## config.mk

```make
export PLATFORM = asap7
export DESIGN_NAME = param_updown_counter
export DESIGN_NICKNAME = d
export VERILOG_FILES = /design/src/rtl/param_updown_counter_pkg.sv /design/src/rtl/param_updown_counter_next_logic.sv /design/src/rtl/param_updown_counter.sv
export SDC_FILE = /design/constraint.sdc
export NUM_CORES = 1
export LEC_CHECK = 0
export BUFFER_PORTS_ARGS = -buffer_cell BUFx2_ASAP7_75t_R
export CAP_MARGIN = 20
export CORE_ASPECT_RATIO = 1.5
export CORE_MARGIN = 1
export CORE_UTILIZATION = 38
export CORNER = BC
export CTS_BUF_LIST = BUFx4_ASAP7_75t_R BUFx8_ASAP7_75t_R BUFx16f_ASAP7_75t_R
export DETAILED_ROUTE_END_ITERATION = 7
export GPL_TIMING_DRIVEN = 0
export SYNTH_ARGS = -nofsm -noshare
export SYNTH_HDL_FRONTEND = slang
export SYNTH_HIERARCHICAL = 1
export SYNTH_MINIMUM_KEEP_SIZE = 0
export SYNTH_SLANG_ARGS = --single-unit
```

## constraint.sdc

```tcl
# times in ps, capacitances in fF
create_clock -name clock -period 534 [get_ports clock]
set_clock_uncertainty 10 [all_clocks]
set_input_delay 26.7 -clock clock [delete_from_list [all_inputs] [get_ports clock]]
set_output_delay 26.7 -clock clock [all_outputs]
set_load 2 [all_outputs]
```

## src/rtl/param_updown_counter_pkg.sv

```systemverilog
// rtl/param_updown_counter_pkg.sv - shared direction and mode constants for the up/down counter
package counter_defs;
    localparam logic DIR_UP   = 1'b1;
    localparam logic DIR_DOWN = 1'b0;
    localparam int   MODE_WRAP = 0;
    localparam int   MODE_SAT  = 1;
endpackage

```

## src/rtl/param_updown_counter_next_logic.sv

```systemverilog
// rtl/param_updown_counter_next_logic.sv - next-count and wrap-event decode for the up/down counter
module counter_next_logic
    import counter_defs::*;
#(
    parameter int              WIDTH    = 6,
    parameter longint unsigned MAX_VAL  = (64'd1 << WIDTH) - 64'd1,
    parameter int              SATURATE = MODE_WRAP
) (
    input  logic [WIDTH-1:0] count,
    input  logic             enable,
    input  logic             up_down,
    input  logic             clear,
    input  logic             load,
    input  logic [WIDTH-1:0] load_val,
    output logic [WIDTH-1:0] next_count,
    output logic             wrap_event
);
    localparam logic [WIDTH-1:0] MAX  = MAX_VAL[WIDTH-1:0];
    localparam logic [WIDTH-1:0] ONE  = WIDTH'(1);
    localparam logic [WIDTH-1:0] ZERO = '0;

    // Priority is clear > load > enable > hold; a limit hit flags an event in both modes.
    always_comb begin
        next_count = count;
        wrap_event = 1'b0;
        if (clear) begin
            next_count = ZERO;
        end else if (load) begin
            next_count = (load_val > MAX) ? MAX : load_val;
        end else if (enable) begin
            if (up_down == DIR_UP) begin
                if (count == MAX) begin
                    wrap_event = 1'b1;
                    next_count = (SATURATE == MODE_SAT) ? MAX : ZERO;
                end else begin
                    next_count = count + ONE;
                end
            end else begin
                if (count == ZERO) begin
                    wrap_event = 1'b1;
                    next_count = (SATURATE == MODE_SAT) ? ZERO : MAX;
                end else begin
                    next_count = count - ONE;
                end
            end
        end
    end
endmodule

```

## src/rtl/param_updown_counter.sv

```systemverilog
// rtl/param_updown_counter.sv - modulo-N up/down counter with load, clear, compare match and wrap flags
module param_updown_counter
    import counter_defs::*;
#(
    parameter int              WIDTH    = 6,
    parameter longint unsigned MAX_VAL  = (64'd1 << WIDTH) - 64'd1,
    parameter int              SATURATE = MODE_WRAP
) (
    input  logic             clock,
    input  logic             reset,
    input  logic             enable,
    input  logic             up_down,
    input  logic             clear,
    input  logic             load,
    input  logic [WIDTH-1:0] load_val,
    input  logic [WIDTH-1:0] cmp_val,
    output logic [WIDTH-1:0] count,
    output logic             terminal,
    output logic             match,
    output logic             wrap_pulse,
    output logic             overflow
);
    localparam logic [WIDTH-1:0] MAX = MAX_VAL[WIDTH-1:0];

    logic [WIDTH-1:0] next_count;
    logic             wrap_event;

    counter_next_logic #(
        .WIDTH    (WIDTH),
        .MAX_VAL  (MAX_VAL),
        .SATURATE (SATURATE)
    ) u_next (
        .count      (count),
        .enable     (enable),
        .up_down    (up_down),
        .clear      (clear),
        .load       (load),
        .load_val   (load_val),
        .next_count (next_count),
        .wrap_event (wrap_event)
    );

    // match compares the value being registered so it lines up with count.
    always_ff @(posedge clock or negedge reset) begin
        if (!reset) begin
            count      <= '0;
            match      <= 1'b0;
            wrap_pulse <= 1'b0;
            overflow   <= 1'b0;
        end else begin
            count      <= next_count;
            match      <= (next_count == cmp_val);
            wrap_pulse <= wrap_event;
            if (clear) begin
                overflow <= 1'b0;
            end else if (wrap_event) begin
                overflow <= 1'b1;
            end
        end
    end

    assign terminal = enable & (((up_down == DIR_UP) & (count == MAX)) |
                                ((up_down == DIR_DOWN) & (count == '0)));
endmodule

```

Yosys cells after proc, flatten, opt, wreduce, memory -nomap -nowiden
Cells that the tools add are included.
W data, S select, Z words.

storage, ports and cells
  register bits = 9
  bits of input ports = 18
  output and inout bits = 10

cells by class
  bitwise gates (word level) = 5
  reduce and logical (&&, ||, !) cells = 2
  multiplexer cells = 14
  $add $sub $neg = 2
  equality and inequality tests = 2

operators by type and width
  kind                   count
  $mux W6                6
  $mux W1                8
  $add A6 B1 Y6 const B  1
  $eq A6 B6 Y1           1
  $eq A6 B6 Y1 const B   1
  $logic_not A6 Y1       1
  $sub A6 B1 Y6 const B  1
  $and A1 B1 Y1          3
  $reduce_bool A2 Y1     1
  $not A1 Y1             1
  $or A1 B1 Y1           1

Depth between registers and ports, before layout
Gate-level depths: netlist of run 1.

  word-level depth = 8
  mapped depth = 9

By module
Netlist of run 1, hierarchy kept.

by module, submodules not included
  module                times used  area each (um2)  cells each  seq. area each (um2)
  param_updown_counter  1           5.847            36          3.412
  counter_next_logic    1           5.788            54          0.000

Least setup slack after synthesis of run 1
No wires, ideal clock.

  kind = flip-flop to flip-flop
  start = register count[0]
  end = register match
  cell stages (with the launch flop) = 10
  buffers on the path = 1
  required time = 509.2 ps
  arrival time = 216.7 ps
  path slack = 292.5 ps
  cells stage by stage = DFFASRHQNx1 > INVx1 > BUFx6f > XNOR2x2 > NAND2x1 > XNOR2x2 > OA21x2 > XNOR2x2 > AND4x1 > AND3x2

between the ends
  word-level cells in the longest chain between the ends = 7
  elaborated cells between the ends (all ways) = 11

ends and longest elaborated chain
  element                                      line                                                                          source
  start: declaration                           param_updown_counter.sv:17                                                    output logic [WIDTH-1:0] count,
  start signal: assignment                     param_updown_counter.sv:51                                                    count <= next_count;
  $sub A6 B1 Y6, or another cell as far along  param_updown_counter_next_logic.sv:43                                         next_count = count - ONE;
  $mux W6, on equally long branches            param_updown_counter_next_logic.sv:39, param_updown_counter_next_logic.sv:32
  $mux W6 *                                    param_updown_counter_next_logic.sv:31                                         if (up_down == DIR_UP) begin
  $mux W6 *                                    param_updown_counter_next_logic.sv:30                                         end else if (enable) begin
  $mux W6 *                                    param_updown_counter_next_logic.sv:28                                         end else if (load) begin
  $mux W6 *                                    param_updown_counter_next_logic.sv:26                                         if (clear) begin
  net next_count[1]                            param_updown_counter.sv:25                                                    logic [WIDTH-1:0] next_count;
  $eq A6 B6 Y1 *                               param_updown_counter.sv:52                                                    match <= (next_count == cmp_val);
  end signal: assignment                       param_updown_counter.sv:52
  end: declaration                             param_updown_counter.sv:19                                                    output logic match,

The timed path passes the listed nets; every way through them passes the cells marked *.
A chain may end at the register's enable or synchronous reset.

Final worst setup path of run 1
  start = register count[1]
  end = register match

Same word-level chain as after synthesis.

==> results of run 1 <==
-- stage by stage --
step | hold WS, ps | area [µm²] | util | std cells
5_1_grt | 2.36 | 15.9 | 0.548 | 179
4_1_cts | 0.765 | 15.9 | 0.548 | 179
3_5_place_dp | 21.8 | 15.3 | 0.526 | 172
6_report | 0.820 | 15.9 | 0.548 | 179
3_3_place_gp | 21.8 | 15.3 | 0.526 | 172
2_1_floorplan | -0.203 | 12.0 | - | 98
-- worst min-delay path by stage --
stage,from,end,slack (ps),depth (start not counted)
2_1_floorplan,reset,count[0]$_DFF_PN0_,-0.2,0
3_3_place_gp,reset,match$_DFF_PN0_,22,1
3_5_place_dp,reset,match$_DFF_PN0_,22,1
4_1_cts,clear,overflow$_DFFE_PN0P_,0.8,3
5_1_grt,clear,overflow$_DFFE_PN0P_,2,3
6_report,clear,overflow$_DFFE_PN0P_,0.8,3
-- worst max-delay path, stage by stage, from the launching register on --
cell and delay (ps):
DFFASRHQNx1 48, INVx1 15, BUFx6f 18, AND3x2 23
AO32x1 22, XOR2x1 17, OA21x2 21, XNOR2x1 17
AND4x1 22, AND3x2 20
-- sequential cells by signal (all words and copies together) (netlist names) --
| register | cells |
|---|---|
| overflow | 1 |
| count | 6 |
| wrap_pulse | 1 |
| match | 1 |
-- power by group through the flow --
stage / sequential, mW / clock, mW / combinational, mW
after floorplan: 0.0204 / 0 / 0.0256
after global placement: 0.0206 / 0 / 0.0327
after detailed placement: 0.0206 / 0 / 0.0331
after CTS: 0.0202 / 0.0266 / 0.0336
after global routing: 0.0203 / 0.0272 / 0.0350
final: 0.0202 / 0.0264 / 0.0334
-- synth_stat cells, types with 2 or more instances --
library cell | instances | area share
XNOR2x2 | 8 | 0.11
INVx1 | 15 | 0.056
INVx2 | 2 | 0.010
OA21x2 | 7 | 0.061
OA211x2 | 3 | 0.030
OR3x1 | 2 | 0.015
AND3x1 | 6 | 0.045
NAND2x1 | 4 | 0.030
AND3x2 | 2 | 0.018
DFFASRHQNx1 | 9 | 0.29
BUFx6f | 4 | 0.050
AND4x1 | 5 | 0.044
NOR2x1 | 5 | 0.038
AO21x1 | 3 | 0.023
-- repair_timing --
item                                    CTS  global route
endpoints found under the hold margin    10             0
endpoints found under the setup margin    0             0
hold buffers                              3             0
-- layout make-up --
class | instances | share of cell area
inverters | 17 | 0.0486
plain buffers | 5 | 0.0412
repair buffers | 29 | 0.133
well taps | 48 | 0.0880
flip-flops and latches | 9 | 0.214
tie cells | 9 | 0.0247
multi-input cells | 58 | 0.424
clock buffers | 4 | 0.0257
-- layer usage --
metal  wire length (µm)  track usage  up-vias  part of all wire
M1                    -            -      366                 -
M4                   19       0.0178       12             0.081
M5                   13       0.0308        0             0.056
M6                    0            0        0                 0
M7                    0            0        -                 0
M3                  123        0.117       44              0.53
M2                   79        0.109      473              0.34
-- logic make-up (layout without fill, tap and decap cells) --
family,Yosys count,count (layout)
buf+inv,22,55
flops,9,9
other cells,1,9
simple gates,30,30
compound gates,17,17
xor+xnor,11,11
==> flow_metrics.env, run 1 <==
export IMPL_synth_adder_area_share=0
export IMPL_grt_max_degree=11
export IMPL_clock_fmax_mhz=4030
export IMPL_worstMarginPinSlew_ps=48.8
export IMPL_max_slew_margin_rel=0.848
export IMPL_layout_cells_most_common_list="30 x BUFx2, 15 x INVx1, 9 x DFFASRHQNx1, 9 x TIEHIx1, 8 x XNOR2x2"
export IMPL_cts_tree="done"
export IMPL_placement_setup_worst_slack_ps=288
export IMPL_final_setup_worst_slack_ps=286
export IMPL_layout_min_cycle_time_ps=248
export IMPL_timing_hold_worst_class="in -> reg"
export IMPL_cts_clk_slew_worst_paths_ps=10
export IMPL_synth_flop_cell="DFFASRHQNx1"
export IMPL_crit_start="count[1]$_DFF_PN0_"
export IMPL_critical_path_endpoint="match$_DFF_PN0_"
export IMPL_syn_avg_cell_area_um2=0.129
export IMPL_first_pass_grt_wire_length_um=411
export IMPL_overall_via_count_from_detail_route=895
export IMPL_yosys_area_share_simple=0.269
export IMPL_status="complete, no violations"
export IMPL_ctsResizeCount=0
export IMPL_drv_cap=0
export IMPL_worst_ep_required_time_ps=545
export IMPL_buffers_added_on_ports=26
export IMPL_first_iter_violations=14
export IMPL_multiInputGateArea_um2=6.75
export IMPL_drt_wl_total_um=234
export IMPL_grt_overflow=0
export IMPL_clkPwrFrac=0.330
export IMPL_num_io_pins=28
export IMPL_diodes=0
export IMPL_ff2ff_setup_slack_ps=286
export IMPL_design_final_nets=150
export IMPL_final_layout_size_suffix_gt1_frac=0.496
export IMPL_ctsRootBufferMaster="BUFx4"
export IMPL_start_kind="flop"
export IMPL_route_detailed_drc=0
export IMPL_seq_cells_post_synth=9
export IMPL_area_of_the_die_um2=57.2
export IMPL_syn_area_um2=11.6
export IMPL_synth_async_reset_ratio=1.00
export IMPL_core_area_um2=29.0
export IMPL_numClockSinks=9
export IMPL_via_per_inst=5.00
export IMPL_layout_commonest_cell="BUFx2"
export IMPL_nFillCells=185
export IMPL_power_switching_mw=0.0260
export IMPL_die_height_um=8.78
export IMPL_ys_warnings=33
export IMPL_dp_hpwl_um=206
export IMPL_crit_path_max_fanout=6
export IMPL_finalHoldViolCount=0
export IMPL_timing_max_transition_violations_final=0
export IMPL_critPathArrivalTime_ps=259
export IMPL_setup_repair_after_global_routing_missed_its_margin="false"
export IMPL_row_count=24
export IMPL_die_x_um=6.52
export IMPL_wire_per_inst_um=1.31
export IMPL_p_comb_frac=0.417
export IMPL_cellInternalPower_mw=0.0541
export IMPL_worstSkewPairLatency_ps=35
export IMPL_powerDensity_nw_per_um2=5030
export IMPL_drtAntennaViolNets=0
export IMPL_main_combinational_cell_family_by_area_after_synthesis="simple AND/OR/NAND/NOR gates"
export IMPL_gr_usage_all_layers=0.0565
export IMPL_seq_area_um2=3.41
export IMPL_cts_inserted_buffers=3
export IMPL_weighted_congestion_at_the_end_of_routability_driven_global_placement=0.496
export IMPL_post_synth_xor_area_fraction=0.154
export IMPL_setup_tns_final_ps=0
export IMPL_syn2layout_area_growth_pct=36.7
export IMPL_swShare=0.324
export IMPL_regToRegEndpoint="match$_DFF_PN0_"
export IMPL_synth_cell_type_count=29
export IMPL_fraction_of_the_mapped_netlist_area_in_compound_gates=0.157
export IMPL_clock_tree_buffer_depth=2
export IMPL_crit_path_end_kind="flop"
export IMPL_floorplan_initialDensity=0.401
export IMPL_power_share_sequential=0.252
export IMPL_worst_r2r_path_depth=9
export IMPL_cts_max_level=1
export IMPL_seq_area_frac_synth=0.293
export IMPL_crit_reg2reg_launch="count[1]$_DFF_PN0_"
export IMPL_power_ir_vdd_worst_v=0.00148
export IMPL_drt_pass1_iter_count=2
export IMPL_postCtsSetupRepairBufs=0
export IMPL_finalCritPeriodShare=0.464
export IMPL_power_leakage_nw=8.64
export IMPL_criticalPathCategory="reg -> reg"
export IMPL_vias_in_the_first_global_route=927
export IMPL_power_total_mw=0.0800
export IMPL_setup_violations_final=0
export IMPL_synth_cells=90
Note: power is estimated with default switching activity, not from simulation.
==> run 2, diff against run 1 <==
- clock period: 534 -> 254 ps (I/O delays scaled with it)
==> run 2 against run 1 <==
Critical path depth stayed put. Clock power is 110% higher. Critical endpoint unchanged. Maximum frequency is 0.45% higher. Non-clock buffer count is 13 higher. Register-to-register slack worse by 280 ps. Power is 120% higher. Die area stayed put. Cell area is 6.0% higher. Global-route usage is 0.28 points higher. First-iteration DRC count is 29% lower. Cell count is 7.3% higher. Combinational power is 130% higher.
==> flow_metrics.env, run 2 (synthesis gave the netlist of run 1 again) <==
export IMPL_start_kind="flop"
export IMPL_timing_max_transition_violations_final=0
export IMPL_grt_max_degree=11
export IMPL_syn2layout_area_growth_pct=45.0
export IMPL_via_per_inst=4.86
export IMPL_diodes=0
export IMPL_placement_setup_worst_slack_ps=7.57
export IMPL_powerDensity_nw_per_um2=10300
export IMPL_criticalPathCategory="reg -> reg"
export IMPL_setup_violations_final=0
export IMPL_num_io_pins=28
export IMPL_p_comb_frac=0.434
export IMPL_ctsResizeCount=0
export IMPL_grt_overflow=0
export IMPL_worst_ep_required_time_ps=266
export IMPL_design_final_nets=163
export IMPL_worstSkewPairLatency_ps=35
export IMPL_detailed_routed_wire_length_on_m4_um=18
export IMPL_drv_cap=0
export IMPL_number_of_flip_flops_in_the_largest_register=6
export IMPL_power_ir_vdd_worst_v=0.00297
export IMPL_max_slew_margin_rel=0.848
export IMPL_dr_wl_m3_um=131
export IMPL_largest_register="count"
export IMPL_wire_per_inst_um=1.29
export IMPL_floorplan_initialDensity=0.401
export IMPL_final_layout_size_suffix_gt1_frac=0.542
export IMPL_cts_max_level=1
export IMPL_post_dp_cell_area_um2=15.3
export IMPL_row_count=24
export IMPL_timing_hold_worst_class="in -> reg"
export IMPL_clock_tree_buffer_depth=2
export IMPL_overall_via_count_from_detail_route=934
export IMPL_placedCellCount=172
export IMPL_swShare=0.324
export IMPL_power_switching_mw=0.0564
export IMPL_clkPwrFrac=0.322
export IMPL_route_detailed_drc=0
export IMPL_numClockSinks=9
export IMPL_post_route_non_filler_standard_cell_count=192
export IMPL_final_setup_worst_slack_ps=7.21
export IMPL_buffers_added_on_ports=26
export IMPL_setup_repair_after_global_routing_missed_its_margin="false"
export IMPL_routed_top_layer="M5"
export IMPL_cts_clk_slew_worst_paths_ps=11
export IMPL_clock_fmax_mhz=4050
export IMPL_weighted_congestion_at_the_end_of_routability_driven_global_placement=0.496
export IMPL_cts_tree="done"
export IMPL_first_iter_violations=10
export IMPL_die_x_um=6.52
export IMPL_wl_m2_um=84
export IMPL_layout_cells_most_common_list="42 x BUFx2, 15 x INVx1, 9 x DFFASRHQNx1, 9 x TIEHIx1, 8 x XNOR2x2"
export IMPL_power_leakage_nw=9.25
export IMPL_finalCritPeriodShare=0.972
export IMPL_critPathArrivalTime_ps=258
export IMPL_nFillCells=182
export IMPL_area_of_the_die_um2=57.2
export IMPL_crit_path_max_fanout=6
export IMPL_vias_in_the_first_global_route=977
export IMPL_dp_hpwl_um=206
export IMPL_power_share_sequential=0.244
export IMPL_status="complete, no violations"
export IMPL_finalHoldViolCount=0
export IMPL_cellInternalPower_mw=0.118
export IMPL_core_area_um2=29.0
export IMPL_ff2ff_setup_slack_ps=7
export IMPL_crit_path_end_kind="flop"
export IMPL_worstMarginPinSlew_ps=48.8
export IMPL_stdcell_area_um2=16.9
export IMPL_ctsRootBufferMaster="BUFx4"
export IMPL_layout_commonest_cell="BUFx2"
export IMPL_first_pass_grt_wire_length_um=432
export IMPL_cts_inserted_buffers=3
export IMPL_drtAntennaViolNets=0
export IMPL_layout_min_cycle_time_ps=247
export IMPL_gr_usage_all_layers=0.0593
export IMPL_die_height_um=8.78
export IMPL_setup_tns_final_ps=0
export IMPL_drt_wl_total_um=247
export IMPL_drt_pass1_iter_count=2
[run 2: changes by cell type in the layout (fill, tap and decap cells not counted)]
cell	change
BUFx2	+12
BUFx3	+1
[run 2: cell type report]
cell class / instances / area, µm² / share of cell area
clock buffers: 4 / 0.408 / 0.0242
flip-flops and latches: 9 / 3.41 / 0.202
multi-input cells: 58 / 6.75 / 0.400
inverters: 17 / 0.773 / 0.0458
tie cells: 9 / 0.394 / 0.0233
well taps: 48 / 1.40 / 0.0830
repair buffers: 42 / 3.08 / 0.182
plain buffers: 5 / 0.656 / 0.0389
[run 2: repair_timing]
| action | CTS | global route |
|---|---|---|
| setup buffers | 0 | 1 |
| hold buffers | 15 | 0 |
| hold endpoints to repair | 15 | 0 |
| endpoints found under the setup margin | 0 | 1 |
[run 2: per-layer routing]
| layer | vias to the layer above | track usage |
|---|---|---|
| M4 | 12 | 0.0171 |
| M3 | 47 | 0.127 |
| M2 | 483 | 0.112 |
| M5 | 0 | 0.0308 |
| M1 | 392 | - |
| M6 | 0 | 0 |
| M7 | - | 0 |
[run 2: power groups by stage]
stage	Sequential, mW	Combinational [mW]	Clock (mW)
finish	0.0424	0.0756	0.0561
global route	0.0426	0.0790	0.0573
CTS	0.0425	0.0749	0.0559
detailed placement	0.0433	0.0695	0
global placement	0.0432	0.0688	0
floorplan	0.0429	0.0539	0
[run 2: path summary, 6_finish.rpt]
path | startpoint | to | cells past startpoint
worst max-delay path | count[1]$_DFF_PN0_ | match$_DFF_PN0_ | 9
worst min-delay path | load_val[0] | count[0]$_DFF_PN0_ | 3
worst max register to register | count[1]$_DFF_PN0_ | match$_DFF_PN0_ | 9
worst min register to register | overflow$_DFFE_PN0P_ | overflow$_DFFE_PN0P_ | 2
max in group asynchronous | reset | count[4]$_DFF_PN0_ | 5
min in group asynchronous | reset | wrap_pulse$_DFF_PN0_ | 5
[run 2: through the flow]
| step | total power [mW] | util | hold slack (ps) |
|---|---|---|---|
| 4_1_cts | 0.173 | 0.578 | 2.17 |
| 6_report | 0.174 | 0.581 | 1.89 |
| 3_3_place_gp | 0.112 | 0.526 | 7.76 |
| 2_1_floorplan | 0.0968 | - | -14.2 |
| 3_5_place_dp | 0.113 | 0.526 | 7.75 |
| 5_1_grt | 0.179 | 0.581 | 2.21 |
[run 2: critical path: stages, from the launching register on]
cell         delay (ps)
DFFASRHQNx1          47
INVx1                15
BUFx6f               17
AND3x2               23
AO32x1               22
XOR2x1               17
OA21x2               21
XNOR2x1              17
AND4x1               22
AND3x2               20
==> run 3, diff against run 2 <==
- CORE_ASPECT_RATIO: 1.5 -> not set
- CORE_UTILIZATION: 38 -> 51
- PLACE_DENSITY: not set -> 0.8
==> run 3 against run 2 <==
Combinational power down 2%. Critical path depth is the same. Sequential power about the same. Register-to-register slack about the same. Count of clock-buffer cells in the layout unchanged. Power decreased by 0.97%. Routed wire length shrank 4.0%. Hold slack gained 1.0 ps. Cell count decreased by 7.8%. Via count is 3.3% higher.
==> flow_metrics.env, run 3 (synthesis gave the netlist of run 1 again) <==
export IMPL_status="complete, no violations"
export IMPL_worst_path_stages=9
export IMPL_final_layout_size_suffix_gt1_frac=0.538
export IMPL_crit_path_max_fanout=10
export IMPL_timing_critical_path_slowest_cell_delay_ps=47
export IMPL_syn2layout_area_growth_pct=40.7
export IMPL_grt_overflow=0
export IMPL_placedCellCount=158
export IMPL_finalCritPeriodShare=0.976
export IMPL_worst_ep_required_time_ps=266
export IMPL_drtAntennaViolNets=0
export IMPL_setup_violations_final=0
export IMPL_num_io_pins=28
export IMPL_route_detailed_drc=0
export IMPL_die_x_um=6.78
export IMPL_drv_cap=0
export IMPL_wire_per_inst_um=1.34
export IMPL_power_total_mw=0.172
export IMPL_crit_reg2reg_launch="count[0]$_DFF_PN0_"
export IMPL_buffers_added_on_ports=26
export IMPL_weighted_congestion_at_the_end_of_routability_driven_global_placement=0.485
export IMPL_core_area_um2=21.6
export IMPL_powerDensity_nw_per_um2=10500
export IMPL_cts_inserted_buffers=3
export IMPL_crit_start="count[0]$_DFF_PN0_"
export IMPL_worstMarginPinSlew_ps=49.3
export IMPL_final_setup_worst_slack_ps=6.14
export IMPL_dp_hpwl_um=192
export IMPL_timing_max_transition_violations_final=0
export IMPL_most_repeated_library_cell_on_the_critical_path="XNOR2x2"
export IMPL_vias_in_the_first_global_route=963
export IMPL_power_leakage_nw=9.16
export IMPL_diodes=0
export IMPL_critPathArrivalTime_ps=260
export IMPL_first_pass_grt_wire_length_um=401
export IMPL_min_path_cells=3
export IMPL_drt_pass1_iter_count=2
export IMPL_row_count=17
export IMPL_layout_commonest_cell="BUFx2"
export IMPL_floorplan_initialDensity=0.540
export IMPL_start_kind="flop"
export IMPL_clock_fmax_mhz=4030
export IMPL_cts_tree="done"
export IMPL_ctsRootBufferMaster="BUFx4"
export IMPL_grt_max_degree=11
export IMPL_dr_wl_m3_um=130
export IMPL_wl_m2_um=68
export IMPL_clock_tree_buffer_depth=2
export IMPL_via_per_inst=5.45
export IMPL_setup_repair_after_global_routing_missed_its_margin="false"
export IMPL_area_of_the_die_um2=45.9
export IMPL_postCtsSetupRepairBufs=0
export IMPL_hold_path_startpoint="load_val[0]"
export IMPL_largest_register="count"
export IMPL_worstPathCellList="INVx1 > BUFx6f > XNOR2x2 > NAND2x1 > XNOR2x2 > OA21x2 > XNOR2x2 > AND4x1 > AND3x2"
export IMPL_worst_r2r_path_depth=9
export IMPL_critical_path_top_delay_family="XOR/XNOR gates"
export IMPL_layout_min_cycle_time_ps=248
export IMPL_setup_tns_final_ps=0
export IMPL_max_slew_margin_rel=0.846
export IMPL_post_route_non_filler_standard_cell_count=177
export IMPL_design_final_nets=162
export IMPL_placement_setup_worst_slack_ps=9.30
export IMPL_nFillCells=115
export IMPL_overall_via_count_from_detail_route=965
export IMPL_path_buf_inv=2
export IMPL_drt_wl_total_um=237
export IMPL_power_ir_vdd_worst_v=0.00327
export IMPL_number_of_flip_flops_in_the_largest_register=6
export IMPL_cts_clk_slew_worst_paths_ps=10
export IMPL_gr_usage_all_layers=0.0716
export IMPL_first_iter_violations=16
export IMPL_routed_top_layer="M5"
export IMPL_die_height_um=6.78
export IMPL_finalHoldViolCount=0
export IMPL_criticalPathCategory="reg -> reg"
export IMPL_cts_max_level=1
export IMPL_layout_cells_most_common_list="42 x BUFx2, 15 x INVx1, 9 x DFFASRHQNx1, 9 x TIEHIx1, 8 x XNOR2x2"
export IMPL_worstSkewPairLatency_ps=35
export IMPL_numClockSinks=9
export IMPL_timing_hold_worst_class="in -> reg"
export IMPL_cell_with_the_biggest_individual_delay_on_the_critical_path="DFFASRHQNx1"
export IMPL_crit_path_end_kind="flop"
export IMPL_detailed_routed_wire_length_on_m4_um=32
==> run 3: cell types whose count changed in the layout (fill, tap and decap cells not counted) <==
cell	previous run	this run
BUFx3	1	0
==> run 3: worst paths after layout <==
| kind | end | slack, ps |
|---|---|---|
| max | match$_DFF_PN0_ | 6 |
| min | count[0]$_DFF_PN0_ | 3 |
| max reg2reg | match$_DFF_PN0_ | 6 |
| min reg2reg | overflow$_DFFE_PN0P_ | 40 |
| max in group asynchronous | count[1]$_DFF_PN0_ | 209 |
| min in group asynchronous | count[3]$_DFF_PN0_ | 14 |
==> run 3: final cells by class <==
cell class | instances | area (µm²) | share of cell area
flip-flops and latches | 9 | 3.41 | 0.208
plain buffers | 5 | 0.656 | 0.0401
tie cells | 9 | 0.394 | 0.0240
repair buffers | 41 | 2.99 | 0.183
multi-input cells | 58 | 6.75 | 0.412
well taps | 34 | 0.991 | 0.0606
inverters | 17 | 0.773 | 0.0472
clock buffers | 4 | 0.408 | 0.0249
==> run 3: power breakdown <==
group | total [mW] | internal [mW] | switching, mW
combinational | 0.0744 | 0.0401 | 0.0343
clock | 0.0554 | 0.0373 | 0.0181
sequential | 0.0426 | 0.0395 | 0.00304
==> run 3: per-stage QoR <==
step | utilization | hold slack [ps] | area, µm²
2_1_floorplan | - | -14.2 | 12.0
3_3_place_gp | 0.690 | 7.88 | 14.9
5_1_grt | 0.759 | 2.53 | 16.4
4_1_cts | 0.759 | 2.42 | 16.4
6_report | 0.759 | 2.91 | 16.4
3_5_place_dp | 0.690 | 7.85 | 14.9
==> run 3: worst reg2reg max path, stage delays in order (launching register included) <==
cell	delay [ps]
DFFASRHQNx1	47
INVx1	16
BUFx6f	18
XNOR2x2	30
NAND2x1	8
XNOR2x2	25
OA21x2	19
XNOR2x2	21
AND4x1	20
AND3x2	20
==> run 3: routing by layer <==
layer	vias to the layer above	global-route usage
M1	389	-
M2	500	0.128
M3	63	0.164
M4	13	0.0375
M5	0	0.0158
M6	0	0
M7	-	0
==> run 3: timing repair <==
item,in CTS,in global routing
hold endpoints to repair,15,0
hold buffers,15,0
setup endpoints to repair,0,0
gates resized for setup,0,0
